## config.mk

```make
export PLATFORM = ihp-sg13g2
export DESIGN_NAME = dvp_capture
export DESIGN_NICKNAME = d
export VERILOG_FILES = /design/src/rtl/dvp_capture.sv
export SDC_FILE = /design/constraint.sdc
export NUM_CORES = 1
export LEC_CHECK = 0
export BUFFER_PORTS_ARGS = -buffer_cell sg13g2_buf_2
export CAP_MARGIN = 10
export CORE_UTILIZATION = 55
export DETAILED_ROUTE_END_ITERATION = 8
export PLACE_DENSITY = 0.78
export SYNTH_ARGS = -nofsm -noshare
export SYNTH_HDL_FRONTEND = slang
export SYNTH_SLANG_ARGS = --single-unit
```

## constraint.sdc

```tcl
create_clock -name sys_clk -period 1.6 [get_ports sys_clk]
set_clock_uncertainty 0.05 [all_clocks]
set_input_delay 0.24 -clock sys_clk [delete_from_list [all_inputs] [get_ports sys_clk]]
set_output_delay 0.24 -clock sys_clk [all_outputs]
set_load 0.05 [all_outputs]
```

## src/rtl/dvp_capture.sv

```systemverilog
// dvp_capture: oversampled receive stage for a CMOS parallel pixel bus.
// Bytes captured on pixel-clock rising edges are packed into 32-bit words,
// tagged with sof/eol/keep, and queued in a 4-entry fall-through FIFO.
// Line and frame lengths are checked against EXP_PIX / EXP_LINES.
module dvp_capture #(
  parameter int unsigned EXP_PIX   = 100,
  parameter int unsigned EXP_LINES = 10
) (
  input  logic        sys_clk,
  input  logic        sys_rst,
  input  logic        cam_pclk,
  input  logic        cam_fval,
  input  logic        cam_lval,
  input  logic [7:0]  cam_data,
  output logic [31:0] out_data,
  output logic [3:0]  out_keep,
  output logic        out_sof,
  output logic        out_eol,
  output logic        out_valid,
  input  logic        out_ready,
  output logic        frame_done,
  output logic [11:0] stat_pix,
  output logic [11:0] stat_lines,
  output logic        err_line,
  output logic        err_frame,
  output logic        overflow
);

  localparam logic [11:0] LP_EXP_PIX   = 12'(EXP_PIX);
  localparam logic [11:0] LP_EXP_LINES = 12'(EXP_LINES);
  localparam logic [11:0] LP_CNT_MAX   = 12'hFFF;

  typedef enum logic [1:0] {
    ST_WAIT_LOW = 2'd0,
    ST_WAIT_FS  = 2'd1,
    ST_FRAME    = 2'd2,
    ST_LINE     = 2'd3
  } state_t;

  state_t r_state, w_state_nxt;

  // Synchronizers and pclk edge history
  logic       r_pclk_m, r_pclk_s, r_pclk_d;
  logic       r_fval_m, r_fval_s;
  logic       r_lval_m, r_lval_s;
  logic [7:0] r_data_m, r_data_s;
  logic       w_ev;

  // FSM decode
  logic w_capture, w_line_end, w_frame_end, w_sof_arm;

  // Packing
  logic [31:0] r_asm;
  logic [1:0]  r_lane;
  logic [31:0] r_pend_data;
  logic        r_pend_v;
  logic        r_sof_pend;
  logic [31:0] r_tail_data;
  logic [3:0]  r_tail_keep;
  logic        r_tail_v;
  logic [31:0] r_wr_data;
  logic [3:0]  r_wr_keep;
  logic        r_wr_sof;
  logic        r_wr_eol;
  logic        r_wr_v;
  logic [3:0]  w_part_keep;

  // Counters
  logic [11:0] r_pix_cnt, r_line_cnt;
  logic [11:0] w_pix_inc, w_line_inc, w_lines_final;

  // FIFO
  logic [37:0] r_mem [4];
  logic [1:0]  r_wptr, r_rptr;
  logic [2:0]  r_count;
  logic        w_full, w_rd, w_wr;

  // Two-flop synchronizers plus a third pclk stage for edge detection
  always_ff @(posedge sys_clk) begin
    if (sys_rst) begin
      r_pclk_m <= 1'b0; r_pclk_s <= 1'b0; r_pclk_d <= 1'b0;
      r_fval_m <= 1'b0; r_fval_s <= 1'b0;
      r_lval_m <= 1'b0; r_lval_s <= 1'b0;
      r_data_m <= '0;   r_data_s <= '0;
    end else begin
      r_pclk_m <= cam_pclk; r_pclk_s <= r_pclk_m; r_pclk_d <= r_pclk_s;
      r_fval_m <= cam_fval; r_fval_s <= r_fval_m;
      r_lval_m <= cam_lval; r_lval_s <= r_lval_m;
      r_data_m <= cam_data; r_data_s <= r_data_m;
    end
  end

  assign w_ev = r_pclk_s & ~r_pclk_d;

  // FSM state register
  always_ff @(posedge sys_clk) begin
    if (sys_rst) r_state <= ST_WAIT_LOW;
    else         r_state <= w_state_nxt;
  end

  // FSM next state and per-event capture/line/frame decisions
  always_comb begin
    w_state_nxt = r_state;
    w_capture   = 1'b0;
    w_line_end  = 1'b0;
    w_frame_end = 1'b0;
    w_sof_arm   = 1'b0;
    if (w_ev) begin
      case (r_state)
        ST_WAIT_LOW: if (!r_fval_s) w_state_nxt = ST_WAIT_FS;
        ST_WAIT_FS: if (r_fval_s) begin
          w_state_nxt = ST_FRAME;
          w_sof_arm   = 1'b1;
        end
        ST_FRAME: begin
          if (!r_fval_s) begin
            w_frame_end = 1'b1;
            w_state_nxt = ST_WAIT_FS;
          end else if (r_lval_s) begin
            w_capture   = 1'b1;
            w_state_nxt = ST_LINE;
          end
        end
        ST_LINE: begin
          if (!r_fval_s) begin
            w_line_end  = 1'b1;
            w_frame_end = 1'b1;
            w_state_nxt = ST_WAIT_FS;
          end else if (!r_lval_s) begin
            w_line_end  = 1'b1;
            w_state_nxt = ST_FRAME;
          end else begin
            w_capture   = 1'b1;
          end
        end
        default: w_state_nxt = ST_WAIT_LOW;
      endcase
    end
  end

  // Keep mask for a partial word, from the number of lanes filled
  always_comb begin
    w_part_keep = 4'b0000;
    case (r_lane)
      2'd1:    w_part_keep = 4'b0001;
      2'd2:    w_part_keep = 4'b0011;
      2'd3:    w_part_keep = 4'b0111;
      default: w_part_keep = 4'b0000;
    endcase
  end

  // Byte packing, pending word and FIFO write staging.
  // A line end with both a pending and a partial word stages the pending
  // word first and parks the partial in r_tail, written the next cycle.
  always_ff @(posedge sys_clk) begin
    if (sys_rst) begin
      r_asm <= '0; r_lane <= '0;
      r_pend_data <= '0; r_pend_v <= 1'b0; r_sof_pend <= 1'b0;
      r_tail_data <= '0; r_tail_keep <= '0; r_tail_v <= 1'b0;
      r_wr_data <= '0; r_wr_keep <= '0; r_wr_sof <= 1'b0; r_wr_eol <= 1'b0;
      r_wr_v <= 1'b0;
    end else begin
      r_wr_v <= 1'b0;
      if (w_sof_arm) r_sof_pend <= 1'b1;
      if (r_tail_v) begin
        r_wr_data <= r_tail_data; r_wr_keep <= r_tail_keep;
        r_wr_sof  <= 1'b0;        r_wr_eol  <= 1'b1;
        r_wr_v    <= 1'b1;        r_tail_v  <= 1'b0;
      end
      if (w_capture) begin
        if (r_pend_v) begin
          r_wr_data  <= r_pend_data; r_wr_keep <= 4'b1111;
          r_wr_sof   <= r_sof_pend;  r_wr_eol  <= 1'b0;
          r_wr_v     <= 1'b1;        r_sof_pend <= 1'b0;
          r_pend_v   <= 1'b0;
        end
        if (r_lane == 2'd3) begin
          r_pend_data <= {r_data_s, r_asm[23:0]};
          r_pend_v    <= 1'b1;
          r_asm       <= '0;
        end else begin
          r_asm[{r_lane, 3'b000} +: 8] <= r_data_s;
        end
        r_lane <= r_lane + 2'd1;
      end
      if (w_line_end) begin
        if (r_lane != 2'd0) begin
          if (r_pend_v) begin
            r_wr_data   <= r_pend_data; r_wr_keep   <= 4'b1111;
            r_wr_eol    <= 1'b0;
            r_tail_data <= r_asm;       r_tail_keep <= w_part_keep;
            r_tail_v    <= 1'b1;
          end else begin
            r_wr_data <= r_asm;         r_wr_keep <= w_part_keep;
            r_wr_eol  <= 1'b1;
          end
          r_wr_sof   <= r_sof_pend;
          r_wr_v     <= 1'b1;
          r_sof_pend <= 1'b0;
        end else if (r_pend_v) begin
          r_wr_data  <= r_pend_data; r_wr_keep <= 4'b1111;
          r_wr_sof   <= r_sof_pend;  r_wr_eol  <= 1'b1;
          r_wr_v     <= 1'b1;        r_sof_pend <= 1'b0;
        end
        r_pend_v <= 1'b0;
        r_asm    <= '0;
        r_lane   <= '0;
      end
    end
  end

  assign w_pix_inc     = (r_pix_cnt  == LP_CNT_MAX) ? r_pix_cnt  : r_pix_cnt  + 12'd1;
  assign w_line_inc    = (r_line_cnt == LP_CNT_MAX) ? r_line_cnt : r_line_cnt + 12'd1;
  assign w_lines_final = w_line_end ? w_line_inc : r_line_cnt;

  // Saturating byte/line counters, status registers and error pulses
  always_ff @(posedge sys_clk) begin
    if (sys_rst) begin
      r_pix_cnt <= '0; r_line_cnt <= '0;
      stat_pix <= '0; stat_lines <= '0;
      frame_done <= 1'b0; err_line <= 1'b0; err_frame <= 1'b0;
    end else begin
      frame_done <= 1'b0;
      err_line   <= 1'b0;
      err_frame  <= 1'b0;
      if (w_capture) r_pix_cnt <= w_pix_inc;
      if (w_line_end) begin
        stat_pix   <= r_pix_cnt;
        err_line   <= (r_pix_cnt != LP_EXP_PIX);
        r_pix_cnt  <= '0;
        r_line_cnt <= w_line_inc;
      end
      if (w_frame_end) begin
        stat_lines <= w_lines_final;
        frame_done <= 1'b1;
        err_frame  <= (w_lines_final != LP_EXP_LINES);
        r_line_cnt <= '0;
      end
    end
  end

  assign w_full = (r_count == 3'd4);
  assign w_rd   = out_valid & out_ready;
  assign w_wr   = r_wr_v & (~w_full | w_rd);

  // Output FIFO; a write at full is accepted only when a read frees a slot
  always_ff @(posedge sys_clk) begin
    if (sys_rst) begin
      for (int unsigned i = 0; i < 4; i++) r_mem[i] <= '0;
      r_wptr <= '0; r_rptr <= '0; r_count <= '0; overflow <= 1'b0;
    end else begin
      if (w_wr) begin
        r_mem[r_wptr] <= {r_wr_data, r_wr_keep, r_wr_sof, r_wr_eol};
        r_wptr        <= r_wptr + 2'd1;
      end
      if (w_rd) r_rptr <= r_rptr + 2'd1;
      if (w_wr && !w_rd)      r_count <= r_count + 3'd1;
      else if (!w_wr && w_rd) r_count <= r_count - 3'd1;
      if (r_wr_v && !w_wr) overflow <= 1'b1;
    end
  end

  assign out_valid = (r_count != 3'd0);
  assign {out_data, out_keep, out_sof, out_eol} = r_mem[r_rptr];

endmodule

```

======== After elaboration in Yosys (flattened, before gate mapping) ========
Memory sizes are Yosys's and may differ from the RTL's. A register that Yosys moved wholly into a read port is not among the register bits.
Cells that the tools add are included.
word-level totals
  register bits after elaboration ......... 228
  memories kept ........................... 1
  memory bits (read-only) ................. 0
  latch bits .............................. 0
  word-level logic and storage cells ...... 170
  output and inout bits ................... 67
  RAM bits ................................ 152
  input port bits ......................... 14
operators by class
  shift operators ......................... 2
  equality and inequality tests ........... 15
  $lt $le $gt $ge ......................... 0
  div/mod/pow operators ................... 0
  muxes and demuxes ....................... 80
  multipliers ............................. 0
  add/sub/neg operators ................... 8
  reductions and logical operators ........ 20
  bitwise logic cells ..................... 10
memories
  memory  words  width  read ports  clocked after Yosys merged registers in  write ports  RTL line  RTL
  r_mem   4      38     1           1                                        4            73        logic [37:0] r_mem [4];
operator list
  kind                                                                     number
  32-bit two-way mux                                                       8
  1-bit two-way mux                                                        48
  38-bit two-way mux                                                       1
  38-bit OR reduction                                                      1
  32-bit bitwise mux                                                       1
  8-bit by 7-bit variable shift with 32-bit output (first input constant)  1
  8-bit by 7-bit variable part select with 32-bit output                   1
  4-bit two-way mux                                                        7
  12-bit by 1-bit adder with 12-bit output (second input constant)         2
  12-bit == test (second input constant)                                   2
  12-bit two-way mux                                                       2
  2-bit two-way mux                                                        9
  12-bit by 4-bit != test with 1-bit output (second input constant)        1
  12-bit by 7-bit != test with 1-bit output (second input constant)        1
  2-bit OR reduction                                                       5
  3-bit one-hot mux with 3 select lines                                    1
  2-bit == test (second input constant)                                    4
  2-bit one-hot mux with 4 select lines                                    1
  5-bit negator with 7-bit output                                          1
  2-bit by 1-bit adder with 2-bit output (second input constant)           3
  3-bit two-way mux                                                        2
  3-bit != test (second input constant)                                    2
  1-bit NOT                                                                6
  5-bit AND reduction                                                      1
  other kinds (15)                                                         24

======== Logic depth before layout (Yosys ltp) ========
Gate-level depths: netlist of the first run.
  depth in word-level cells ............... 9
  mapped depth ............................ 11
  gate-level depth less buffers ........... 6

======== Worst setup path before layout of the first run ========
No wires, ideal clock.
  path type ............................... flip-flop to output port
  start point ............................. reg with a tool-made name
  end point ............................... out out_data[11]
  buffers on the path ..................... 3
  stages on the path, launching flop included .. 5
  slack ................................... 0.234 ns
  data arrival time ....................... 1.076 ns
  required time ........................... 1.310 ns
  cell sequence ........................... dfrbpq_1 -> buf_1 -> buf_2 -> buf_2 -> mux4_1
RTL lines
  item              RTL line  RTL
  end: declaration  15        output logic [31:0] out_data,

======== Worst setup path after layout of the first run ========
  start point ............................. reg r_pclk_s
  end point ............................... reg r_asm[20]
between the ends
  longest elaborated chain between the ends .. 3
  elaborated cells on any way between the ends .. 4
  those cells by class .................... mux: 2; bitwise: 1; reduce/logical: 1
RTL lines
  item                            RTL line  RTL
  start: declaration              43        logic r_pclk_m, r_pclk_s, r_pclk_d;
  start signal: assignment        86        r_pclk_m <= cam_pclk; r_pclk_s <= r_pclk_m; r_pclk_d <= r_pclk_s;
  1-bit bitwise AND *             93        assign w_ev = r_pclk_s & ~r_pclk_d;
  1-bit two-way mux               108       if (w_ev) begin
  2-bit OR reduction (no line)    -
  end signal: indexed assignment  182       r_asm[{r_lane, 3'b000} +: 8] <= r_data_s;
  end: declaration                53        logic [31:0] r_asm;
Mark *: on every way between the ends. The rest lies on a longest branch, timed or not.
A chain may end at the register's enable or synchronous reset.

==> results of run 1 <==
==> cells by family after synthesis <==
kind of cell / synth area share (%)
other cells: 0.0234
mux: 6.44
xor+xnor: 0.891
buf+inv: 4.79
simple gates: 19.9
compound gates: 10.2
flops: 57.8
==> registers in the layout, indices dropped and copies added (netlist names), 4 cells and up, named ones only <==
name,cells
r_mem,152
r_pix_cnt,12
r_tail_data,24
r_asm,24
r_pend_data,32
stat_lines,12
r_data_m,8
r_data_s,8
stat_pix,12
r_line_cnt,12
r_wr_data,32
r_wr_keep,4
==> power by group <==
part	internal, mW	switching [mW]
clock	4.79	2.58
sequential	12.4	0.0159
combinational	0.0766	0.222
==> Yosys cell counts <==
cell type | instances | area share [%]
buf_1 | 77 | 1.8
xnor2_1 | 13 | 0.61
inv_1 | 21 | 0.37
and2_1 | 23 | 0.67
nor2_2 | 3 | 0.11
or2_1 | 6 | 0.18
nand2_1 | 458 | 11
nand2_2 | 23 | 0.81
a21oi_1 | 216 | 6.3
buf_8 | 6 | 0.46
nor2_1 | 130 | 3.0
buf_2 | 40 | 1.2
a21o_1 | 4 | 0.16
nand3_1 | 8 | 0.23
nand3b_1 | 4 | 0.16
or3_1 | 2 | 0.082
nand2b_1 | 4 | 0.12
o21ai_1 | 107 | 3.1
a22oi_1 | 12 | 0.42
tiehi | 1 | 0.023
xor2_1 | 6 | 0.28
nor2b_1 | 30 | 0.88
nor3_1 | 58 | 1.7
buf_4 | 21 | 0.98
and3_1 | 6 | 0.25
nand2b_2 | 1 | 0.047
nand4_1 | 7 | 0.25
nor3_2 | 2 | 0.11
a221oi_1 | 4 | 0.19
and4_1 | 6 | 0.28
nor4_1 | 6 | 0.21
mux4_1 | 38 | 4.7
dfrbpq_1 | 365 | 58
mux2_1 | 30 | 1.8
==> timing repair <==
item | CTS | global route
hold buffers | 8 | 3
pin swaps | 0 | 2
setup buffers | 0 | 3
resized for setup | 5 | 11
endpoints found under the hold margin | 8 | 3
gates cloned | 0 | 0
endpoints found under the setup margin | 10 | 30
==> cell usage in the layout, fill, tap and decap left out <==
master and count:
buf_1 137, and2_1 22, nor2_1 130, a22oi_1 12
inv_1 21, nor3_2 2, nand2_1 457, or3_1 2
dfrbpq_1 365, nor2b_1 30, buf_4 17, nor4_1 6
xor2_1 6, tiehi 365, a21oi_1 216, nand3b_1 4
nand2b_1 3, nand4_1 7, buf_16 48, or2_1 6
mux2_1 30, nand3_1 8, buf_8 33, a221oi_1 4
nand2b_2 2, o21ai_1 107, and3_1 6, mux4_1 38
xnor2_1 13, and4_1 5, and4_2 1, nor2_2 3
dlygate4sd3_1 11, buf_2 109, a21o_1 4, nand2_2 24
nor3_1 58, and2_2 1
==> per-stage QoR <==
step	instance area [µm²]	std cells	util, %	hold WS [ns]
after floorplan	33600	2102	-	0.196
after global placement	34900	2241	62.9	0.199
after detailed placement	34900	2241	62.9	0.199
after CTS	37500	2307	67.6	0.000543
after global routing	37600	2313	67.8	0.0723
final	37600	2313	67.8	0.0761
==> layout make-up <==
class / count / area, µm²
fillers: 2538 / 17900
inverters: 21 / 114
clock buffers: 58 / 2410
multi-input cells: 1207 / 11600
repair buffers: 297 / 2950
tie cells: 365 / 2650
flip-flops and latches: 365 / 17900
==> final timing paths <==
check	startpoint	end	slack (ns)	cells after the start
worst max register to register	r_pclk_s	r_asm[20]	0.09	8
worst min register to register	r_pclk_m	r_pclk_s	0.21	1
worst max-delay path	r_pclk_s	r_asm[20]	0.09	8
worst min-delay path	sys_rst	r_wptr[1]	0.08	2
==> routing by layer <==
metal / vias up / routed length (µm) / global-route usage, %
Metal1: 6941 / - / -
Metal2: 5973 / 30600 / 25.0
Metal3: 247 / 23000 / 14.8
Metal4: 9 / 1350 / 0.0464
Metal5: - / 70 / 0
==> worst max-delay path, cell delays in order (launching register included) <==
cell and delay (ns):
dfrbpq_1 0.19, nor2b_1 0.17, and4_2 0.28, buf_1 0.14, nand2_2 0.12, buf_1 0.14, nor3_1 0.13, a21oi_1 0.08
nor2_1 0.08
==> run summary, run 1 <==
result of the run: finished clean
horizontal extent of the die: 272 µm
min Tclk post-route: 1.51 ns
post-DP HPWL: 41.9 mm
Synth Warn #: 1
max-slew violations: 0
starting utilization of the core area: 55.8%
count of unique library cells instantiated by Yosys: 34
overflow left after global routing: 0
slew at the pin with the worst max-slew slack: 0.350 ns
average vias per placed instance: 5.69
cell area after synthesis: 31000 µm²
clock buffers created by TritonCTS: 55
post-synthesis instance total: 1738
count of final hold-check violations: 0
PortBufs: 80
overall power: 20.1 mW
clock-pin slew on the worst setup and hold paths: 0.03 ns
highest clock rate: 663 MHz
Antenna Diode Count: 0
Boundary Pins: 81
TritonCTS clock tree: built
std cell rows: 62
nets: 2326
kind of start point of the critical path: flip-flop
Arr. time, crit path: 1.65 ns
type of element capturing the critical path: flip-flop
via count of the first global-routing pass: 13500
FF+latch count, synth: 365
count of unresolved DRC violations after routing: 0
1st-iter DRT viols: 718
well tap count: 0
global router's overall resource usage: 9.72%
mean instance size in the synthesized netlist: 17.8 µm²
setup violation total in the final timing report: 0
Chip Height: 272 µm
pre-CTS WS: 0.0521 ns
CTS H-Tree Depth: 3
global-route wire length before repair: 87.7 mm
number of max-fanout violations in the final report: 0
antenna violations before repair: 0
unrepaired setup endpoints after global routing: no
Layout area overhead: 21.5%
peak supply drop: 0.0278 V
pin count of the biggest net entering global routing: 9
Worst Path Max Fanout: 7
Post-Route WL: 55.0 mm
Worst EP required: 1.74 ns
Max-Slew Margin vs Limit: 86.0%
CTS Buffer Depth: 3
Leakage: 1340 nW
CP Class: flip-flop to flip-flop
power density over the cells: 534 nW/µm²
placeable core area: 55500 µm²
last weighted congestion value of the routability-driven placer: 0.479
maxcap violations: 0
clock sink total: 365
Root Driver: buf_8
number of detailed-routing iterations run before antenna repair: 4
floorplan die area: 74100 µm²
slack of the critical path: 0.0908 ns
sequential-to-total area share from yosys stat: 57.8%
clock latency of the later-clocked register in the worst-skew pair: 0.32 ns
routed length per placed instance: 23.8 µm
sum of negative setup slack: 0 ns
fraction of final layout cells sized beyond drive strength 1: 10.4%
overall via count from detail_route: 13200
antenna-violating nets left: 0
HP Class: input pin to flip-flop
final clock period utilization by the worst path: 94.3%
Power figures use the tool's default switching activity.
==> run 2, diff against run 1 <==
==> constraint.sdc (replaced) <==
create_clock -name sys_clk -period 1.6 [get_ports sys_clk]
set_clock_uncertainty 0.05 [all_clocks]
set_input_delay 0.24 -clock sys_clk [delete_from_list [all_inputs] [get_ports sys_clk]]
set_output_delay 0.24 -clock sys_clk [all_outputs]
set_load 0.02 [all_outputs]
==> run summary, run 2 (synthesis results as in run 1) <==
sum of negative setup slack: 0 ns
beginning of the worst register-to-register path: r_count[0]
TritonCTS clock tree: built
starting utilization of the core area: 55.8%
CP Class: flip-flop to primary output
largest stage delay on the critical path: 0.27 ns
antenna-violating nets left: 0
detailed-routed wire length on Metal4: 1.63 mm
P_int: 17.3 mW
number of max-fanout violations in the final report: 0
power share of the clock group: 36.7%
count of final hold-check violations: 0
peak supply drop: 0.00951 V
power density over the cells: 534 nW/µm²
crit-path cells: buf_1, buf_8, mux4_1, buf_2
final standard cell count with taps included and fillers excluded: 2320
Layout area overhead: 21.6%
setup violation total in the final timing report: 0
Antenna Diode Count: 0
share of the core filled with cells in the final layout: 67.9%
Max-Slew Margin vs Limit: 86.4%
min Tclk post-route: 1.53 ns
clock-pin slew on the worst setup and hold paths: 0.03 ns
critical path buffer and inverter count: 3
total routed wire length on the Metal2 layer: 30.9 mm
destination of the worst hold path: r_wptr[1]
Regs by FF count: r_mem x152, r_pend_data x32, r_wr_data x32
pin count of the biggest net entering global routing: 9
global router's overall resource usage: 9.86%
routed length per placed instance: 24.0 µm
horizontal extent of the die: 272 µm
CTS H-Tree Depth: 3
Worst EP required: 1.31 ns
kind of start point of the critical path: flip-flop
CTS Buffer Depth: 3
post-DP HPWL: 42.3 mm
DP Area: 35000 µm²
overflow left after global routing: 0
Inst Count DP: 2244
worst setup slack for register-to-register paths: 0.10 ns
floorplan die area: 74100 µm²
Worst Min Path Start: sys_rst
kind of cell with the highest combined delay on the critical path: buffers and inverters
Fin Hold WS: 0.0879 ns
unrepaired setup endpoints after global routing: yes
area of all placed cells without fillers: 37600 µm²
Post-Route WL: 55.8 mm
Leakage: 1340 nW
1st-iter DRT viols: 642
slew at the pin with the worst max-slew slack: 0.342 ns
Worst Path Max Fanout: 8
capturing point of the worst reg2reg path: r_mem[1][36]
switching power of the nets: 2.83 mW
average vias per placed instance: 5.67
clock latency of the later-clocked register in the worst-skew pair: 0.32 ns
length in cells of the worst reg-to-reg path: 7
overall power: 20.1 mW
via count of the first global-routing pass: 13500
type of element capturing the critical path: primary output
clock buffers created by TritonCTS: 55
sequential group share of total power: 61.8%
Arr. time, crit path: 1.24 ns
cell with the largest stage delay on the worst path: dfrbpq_2
most frequent cells in the layout: nand2_1 (457), tiehi (365), dfrbpq_1 (363), a21oi_1 (216), buf_1 (141)
PortBufs: 80
overall via count from detail_route: 13200
Metal3 layer wire length in the routed design: 23.2 mm
Root Driver: buf_8
clock sink total: 365
most common cell after layout, fill and taps aside: nand2_1
placeable core area: 55500 µm²
count of unresolved DRC violations after routing: 0
number of detailed-routing iterations run before antenna repair: 4
antenna violations before repair: 0
Combinational Power Share: 1.5%
Boundary Pins: 81
final clock period utilization by the worst path: 95.7%
pre-CTS WS: -0.0199 ns
fraction of final layout cells sized beyond drive strength 1: 10.6%
nets: 2333
HP Class: input pin to flip-flop
highest clock rate: 653 MHz
maxcap violations: 0
last weighted congestion value of the routability-driven placer: 0.478
max-slew violations: 0
well tap count: 0
Switching Share: 14.1%
depth of the worst hold-timing path: 2
global-route wire length before repair: 88.7 mm
std cell rows: 62
result of the run: finished clean
slack of the critical path: 0.0692 ns
Chip Height: 272 µm
Top reg by flops: r_mem
flip-flop count of the largest register after layout: 152
run 2: changes by cell type in the layout (fill, tap and decap cells not counted), sizes merged:
cell  delta
buf      +7
run 2: layout make-up:
| cell class | instances | area (µm²) |
|---|---|---|
| sequential | 365 | 17900 |
| fill | 2558 | 17800 |
| multi-input combinational | 1207 | 11600 |
| timing repair buffer | 304 | 2970 |
| tie | 365 | 2650 |
| clock buffer | 58 | 2410 |
| inverter | 21 | 114 |
run 2: worst max path at each step:
| stage | startpoint | to | slack, ns | cells past startpoint |
|---|---|---|---|---|
| floorplan | r_pclk_s | r_pix_cnt[8] | 0.27 | 9 |
| global placement | out_ready | r_mem[3][4] | 0.08 | 8 |
| detailed placement | out_ready | r_mem[1][14] | -0.02 | 10 |
| CTS | flip-flop | out_keep[2] | 0.004 | 4 |
| global route | flip-flop | out_data[26] | -0.01 | 4 |
| finish | flip-flop | out_data[26] | 0.07 | 4 |
run 2: power by group through the flow:
stage          logic [mW]  clock network, mW  registers (mW)
6_report            0.299               7.38            12.4
5_1_grt             0.341               7.75            12.4
4_1_cts             0.279               7.44            12.4
3_5_place_dp        0.261                  0            12.5
3_3_place_gp        0.259                  0            12.5
2_1_floorplan       0.187                  0            12.5
run 2: what timing repair did:
item	4_1_cts	5_1_grt
endpoints found under the hold margin	11	0
resized for setup	1	10
endpoints found under the setup margin	34	43
setup buffers	1	6
cloned	0	0
hold buffers	11	0
pin swaps	0	2
run 2: worst register-to-register path, stage delays in order (launching register included):
cell and delay (ns):
dfrbpq_1 0.18, or2_1 0.12, o21ai_1 0.29, or2_1 0.18, buf_1 0.15, buf_1 0.19, o21ai_1 0.11, a21oi_1 0.11
run 2: layer usage:
metal | global-route usage (%) | part of all wire (%) | vias up
Metal5 | 0 | 0.0036 | -
Metal4 | 0.133 | 2.9 | 2
Metal3 | 15.0 | 42 | 245
Metal2 | 25.3 | 55 | 5962
Metal1 | - | - | 6954
==> run 3, diff against run 2 <==
--- a/config.mk
+++ b/config.mk
@@ -5,7 +5,8 @@
 export SDC_FILE = /design/constraint.sdc
 export NUM_CORES = 1
 export LEC_CHECK = 0
-export BUFFER_PORTS_ARGS = -buffer_cell sg13g2_buf_2
+export ABC_CLOCK_PERIOD_IN_PS = 1600
+export BUFFER_PORTS_ARGS = -buffer_cell sg13g2_buf_4
 export CAP_MARGIN = 10
 export CORE_UTILIZATION = 55
 export DETAILED_ROUTE_END_ITERATION = 8
==> run summary, run 3 (synthesis results as in run 1) <==
HP Class: input pin to flip-flop
pre-CTS WS: -0.152 ns
PortBufs: 80
post-DP HPWL: 41.6 mm
last weighted congestion value of the routability-driven placer: 0.475
std cell rows: 62
CTS H-Tree Depth: 3
Layout area overhead: 22.5%
CP Class: flip-flop to flip-flop
routed length per placed instance: 23.5 µm
global-route wire length before repair: 86.3 mm
fraction of final layout cells sized beyond drive strength 1: 10.3%
DP Area: 35300 µm²
first element of the critical path: r_count[0]
highest clock rate: 665 MHz
Worst EP required: 1.73 ns
CTS Buffer Depth: 3
Regs by FF count: r_mem x152, r_pend_data x32, r_wr_data x32
setup violation total in the final timing report: 0
clock buffers created by TritonCTS: 55
nets: 2328
overall power: 20.1 mW
pin count of the biggest net entering global routing: 9
floorplan die area: 74100 µm²
peak supply drop: 0.00736 V
slew at the pin with the worst max-slew slack: 0.449 ns
number of max-fanout violations in the final report: 0
antenna-violating nets left: 0
via count of the first global-routing pass: 13100
horizontal extent of the die: 272 µm
overflow left after global routing: 0
length in cells of the worst reg-to-reg path: 9
min Tclk post-route: 1.50 ns
final clock period utilization by the worst path: 93.9%
Antenna Diode Count: 0
overall via count from detail_route: 13100
clock latency of the later-clocked register in the worst-skew pair: 0.32 ns
largest stage delay on the critical path: 0.18 ns
Arr. time, crit path: 1.63 ns
count of unresolved DRC violations after routing: 0
crit-path cells: or2_1, o21ai_1, buf_1, nor2_1, nand2_1, buf_2, buf_1, nand2_1, a21oi_1
average vias per placed instance: 5.64
type of element capturing the critical path: flip-flop
kind of start point of the critical path: flip-flop
Leakage: 1330 nW
Chip Height: 272 µm
1st-iter DRT viols: 555
Worst Path Max Fanout: 6
Max-Slew Margin vs Limit: 82.1%
Top reg by flops: r_mem
Register Area: 17900 µm²
TritonCTS clock tree: built
Boundary Pins: 81
slack of the critical path: 0.0974 ns
number of detailed-routing iterations run before antenna repair: 5
result of the run: finished clean
power density over the cells: 529 nW/µm²
antenna violations before repair: 0
multi-input logic area: 11600 µm²
most common cell after layout, fill and taps aside: nand2_1
well tap count: 0
max-slew violations: 0
clock-pin slew on the worst setup and hold paths: 0.03 ns
cell with the largest stage delay on the worst path: dfrbpq_1
most frequent cells in the layout: nand2_1 (457), tiehi (365), dfrbpq_1 (364), a21oi_1 (216), buf_1 (143)
beginning of the worst register-to-register path: r_count[0]
Worst Min Path Start: out_ready
placeable core area: 55500 µm²
starting utilization of the core area: 55.8%
filler instances: 2509
clock sink total: 365
count of final hold-check violations: 0
global router's overall resource usage: 9.53%
flip-flop count of the largest register after layout: 152
depth of the worst hold-timing path: 5
Post-Route WL: 54.4 mm
maxcap violations: 0
area of all placed cells without fillers: 37900 µm²
Root Driver: buf_8
## run 3: changes by cell type in the layout (fill, tap and decap cells not counted), moves of 2 or more
cell,change
buf_8,-7
buf_1,+2
buf_4,+81
buf_2,-81
## run 3: stage by stage
step                std cells  hold WS, ns  util (%)  TNS [ns]
finish                   2315        0.178      68.4         0
global route             2315        0.155      68.4  -0.00288
CTS                      2306      0.00165      68.2         0
detailed placement       2241        0.198      63.6     -3.37
global placement         2241        0.199      63.6     -3.39
floorplan                2102        0.196         -         0
## run 3: what timing repair did
item | CTS | global route
setup buffers | 0 | 5
pin swaps | 0 | 2
gates cloned | 0 | 0
hold endpoints to repair | 7 | 4
gates resized for setup | 2 | 7
endpoints found under the setup margin | 27 | 113
hold buffers | 7 | 4
## run 3: worst paths after layout
| path | to | slack [ns] |
|---|---|---|
| setup / recovery | r_mem[3][7] | 0.1 |
| hold / removal | overflow | 0.18 |
| setup reg to reg | r_mem[3][7] | 0.1 |
| hold reg to reg | r_fval_s | 0.21 |
## run 3: worst max-delay path: cells and delay by family, from the launching register on
family,cells,cell delay [ns]
AO/OA/AOI/OAI,2,0.27
flip-flops,1,0.18
buffers and inverters,3,0.48
AND/OR/NAND/NOR,4,0.38
## run 3: area by class of cell
| class | count | share of cell area, % |
|---|---|---|
| Timing Repair Buffer | 299 | 8.59 |
| Sequential cell | 365 | 47.1 |
| Clock buffer | 58 | 6.36 |
| Inverter | 21 | 0.301 |
| Tie cell | 365 | 6.98 |
| Multi-Input combinational cell | 1207 | 30.6 |
## run 3: routing by layer
metal	global-route usage, %	vias up	routed length, µm
Metal1	-	6944	-
Metal2	24.4	5883	30100
Metal3	14.5	227	22800
Metal4	0.116	0	1510
Metal5	0	-	0
## run 3: where the power goes
group | total, mW | internal (mW) | switching [mW]
Combinational | 0.306 | 0.0840 | 0.222
Clock | 7.34 | 4.79 | 2.54
Sequential | 12.4 | 12.4 | 0.0152
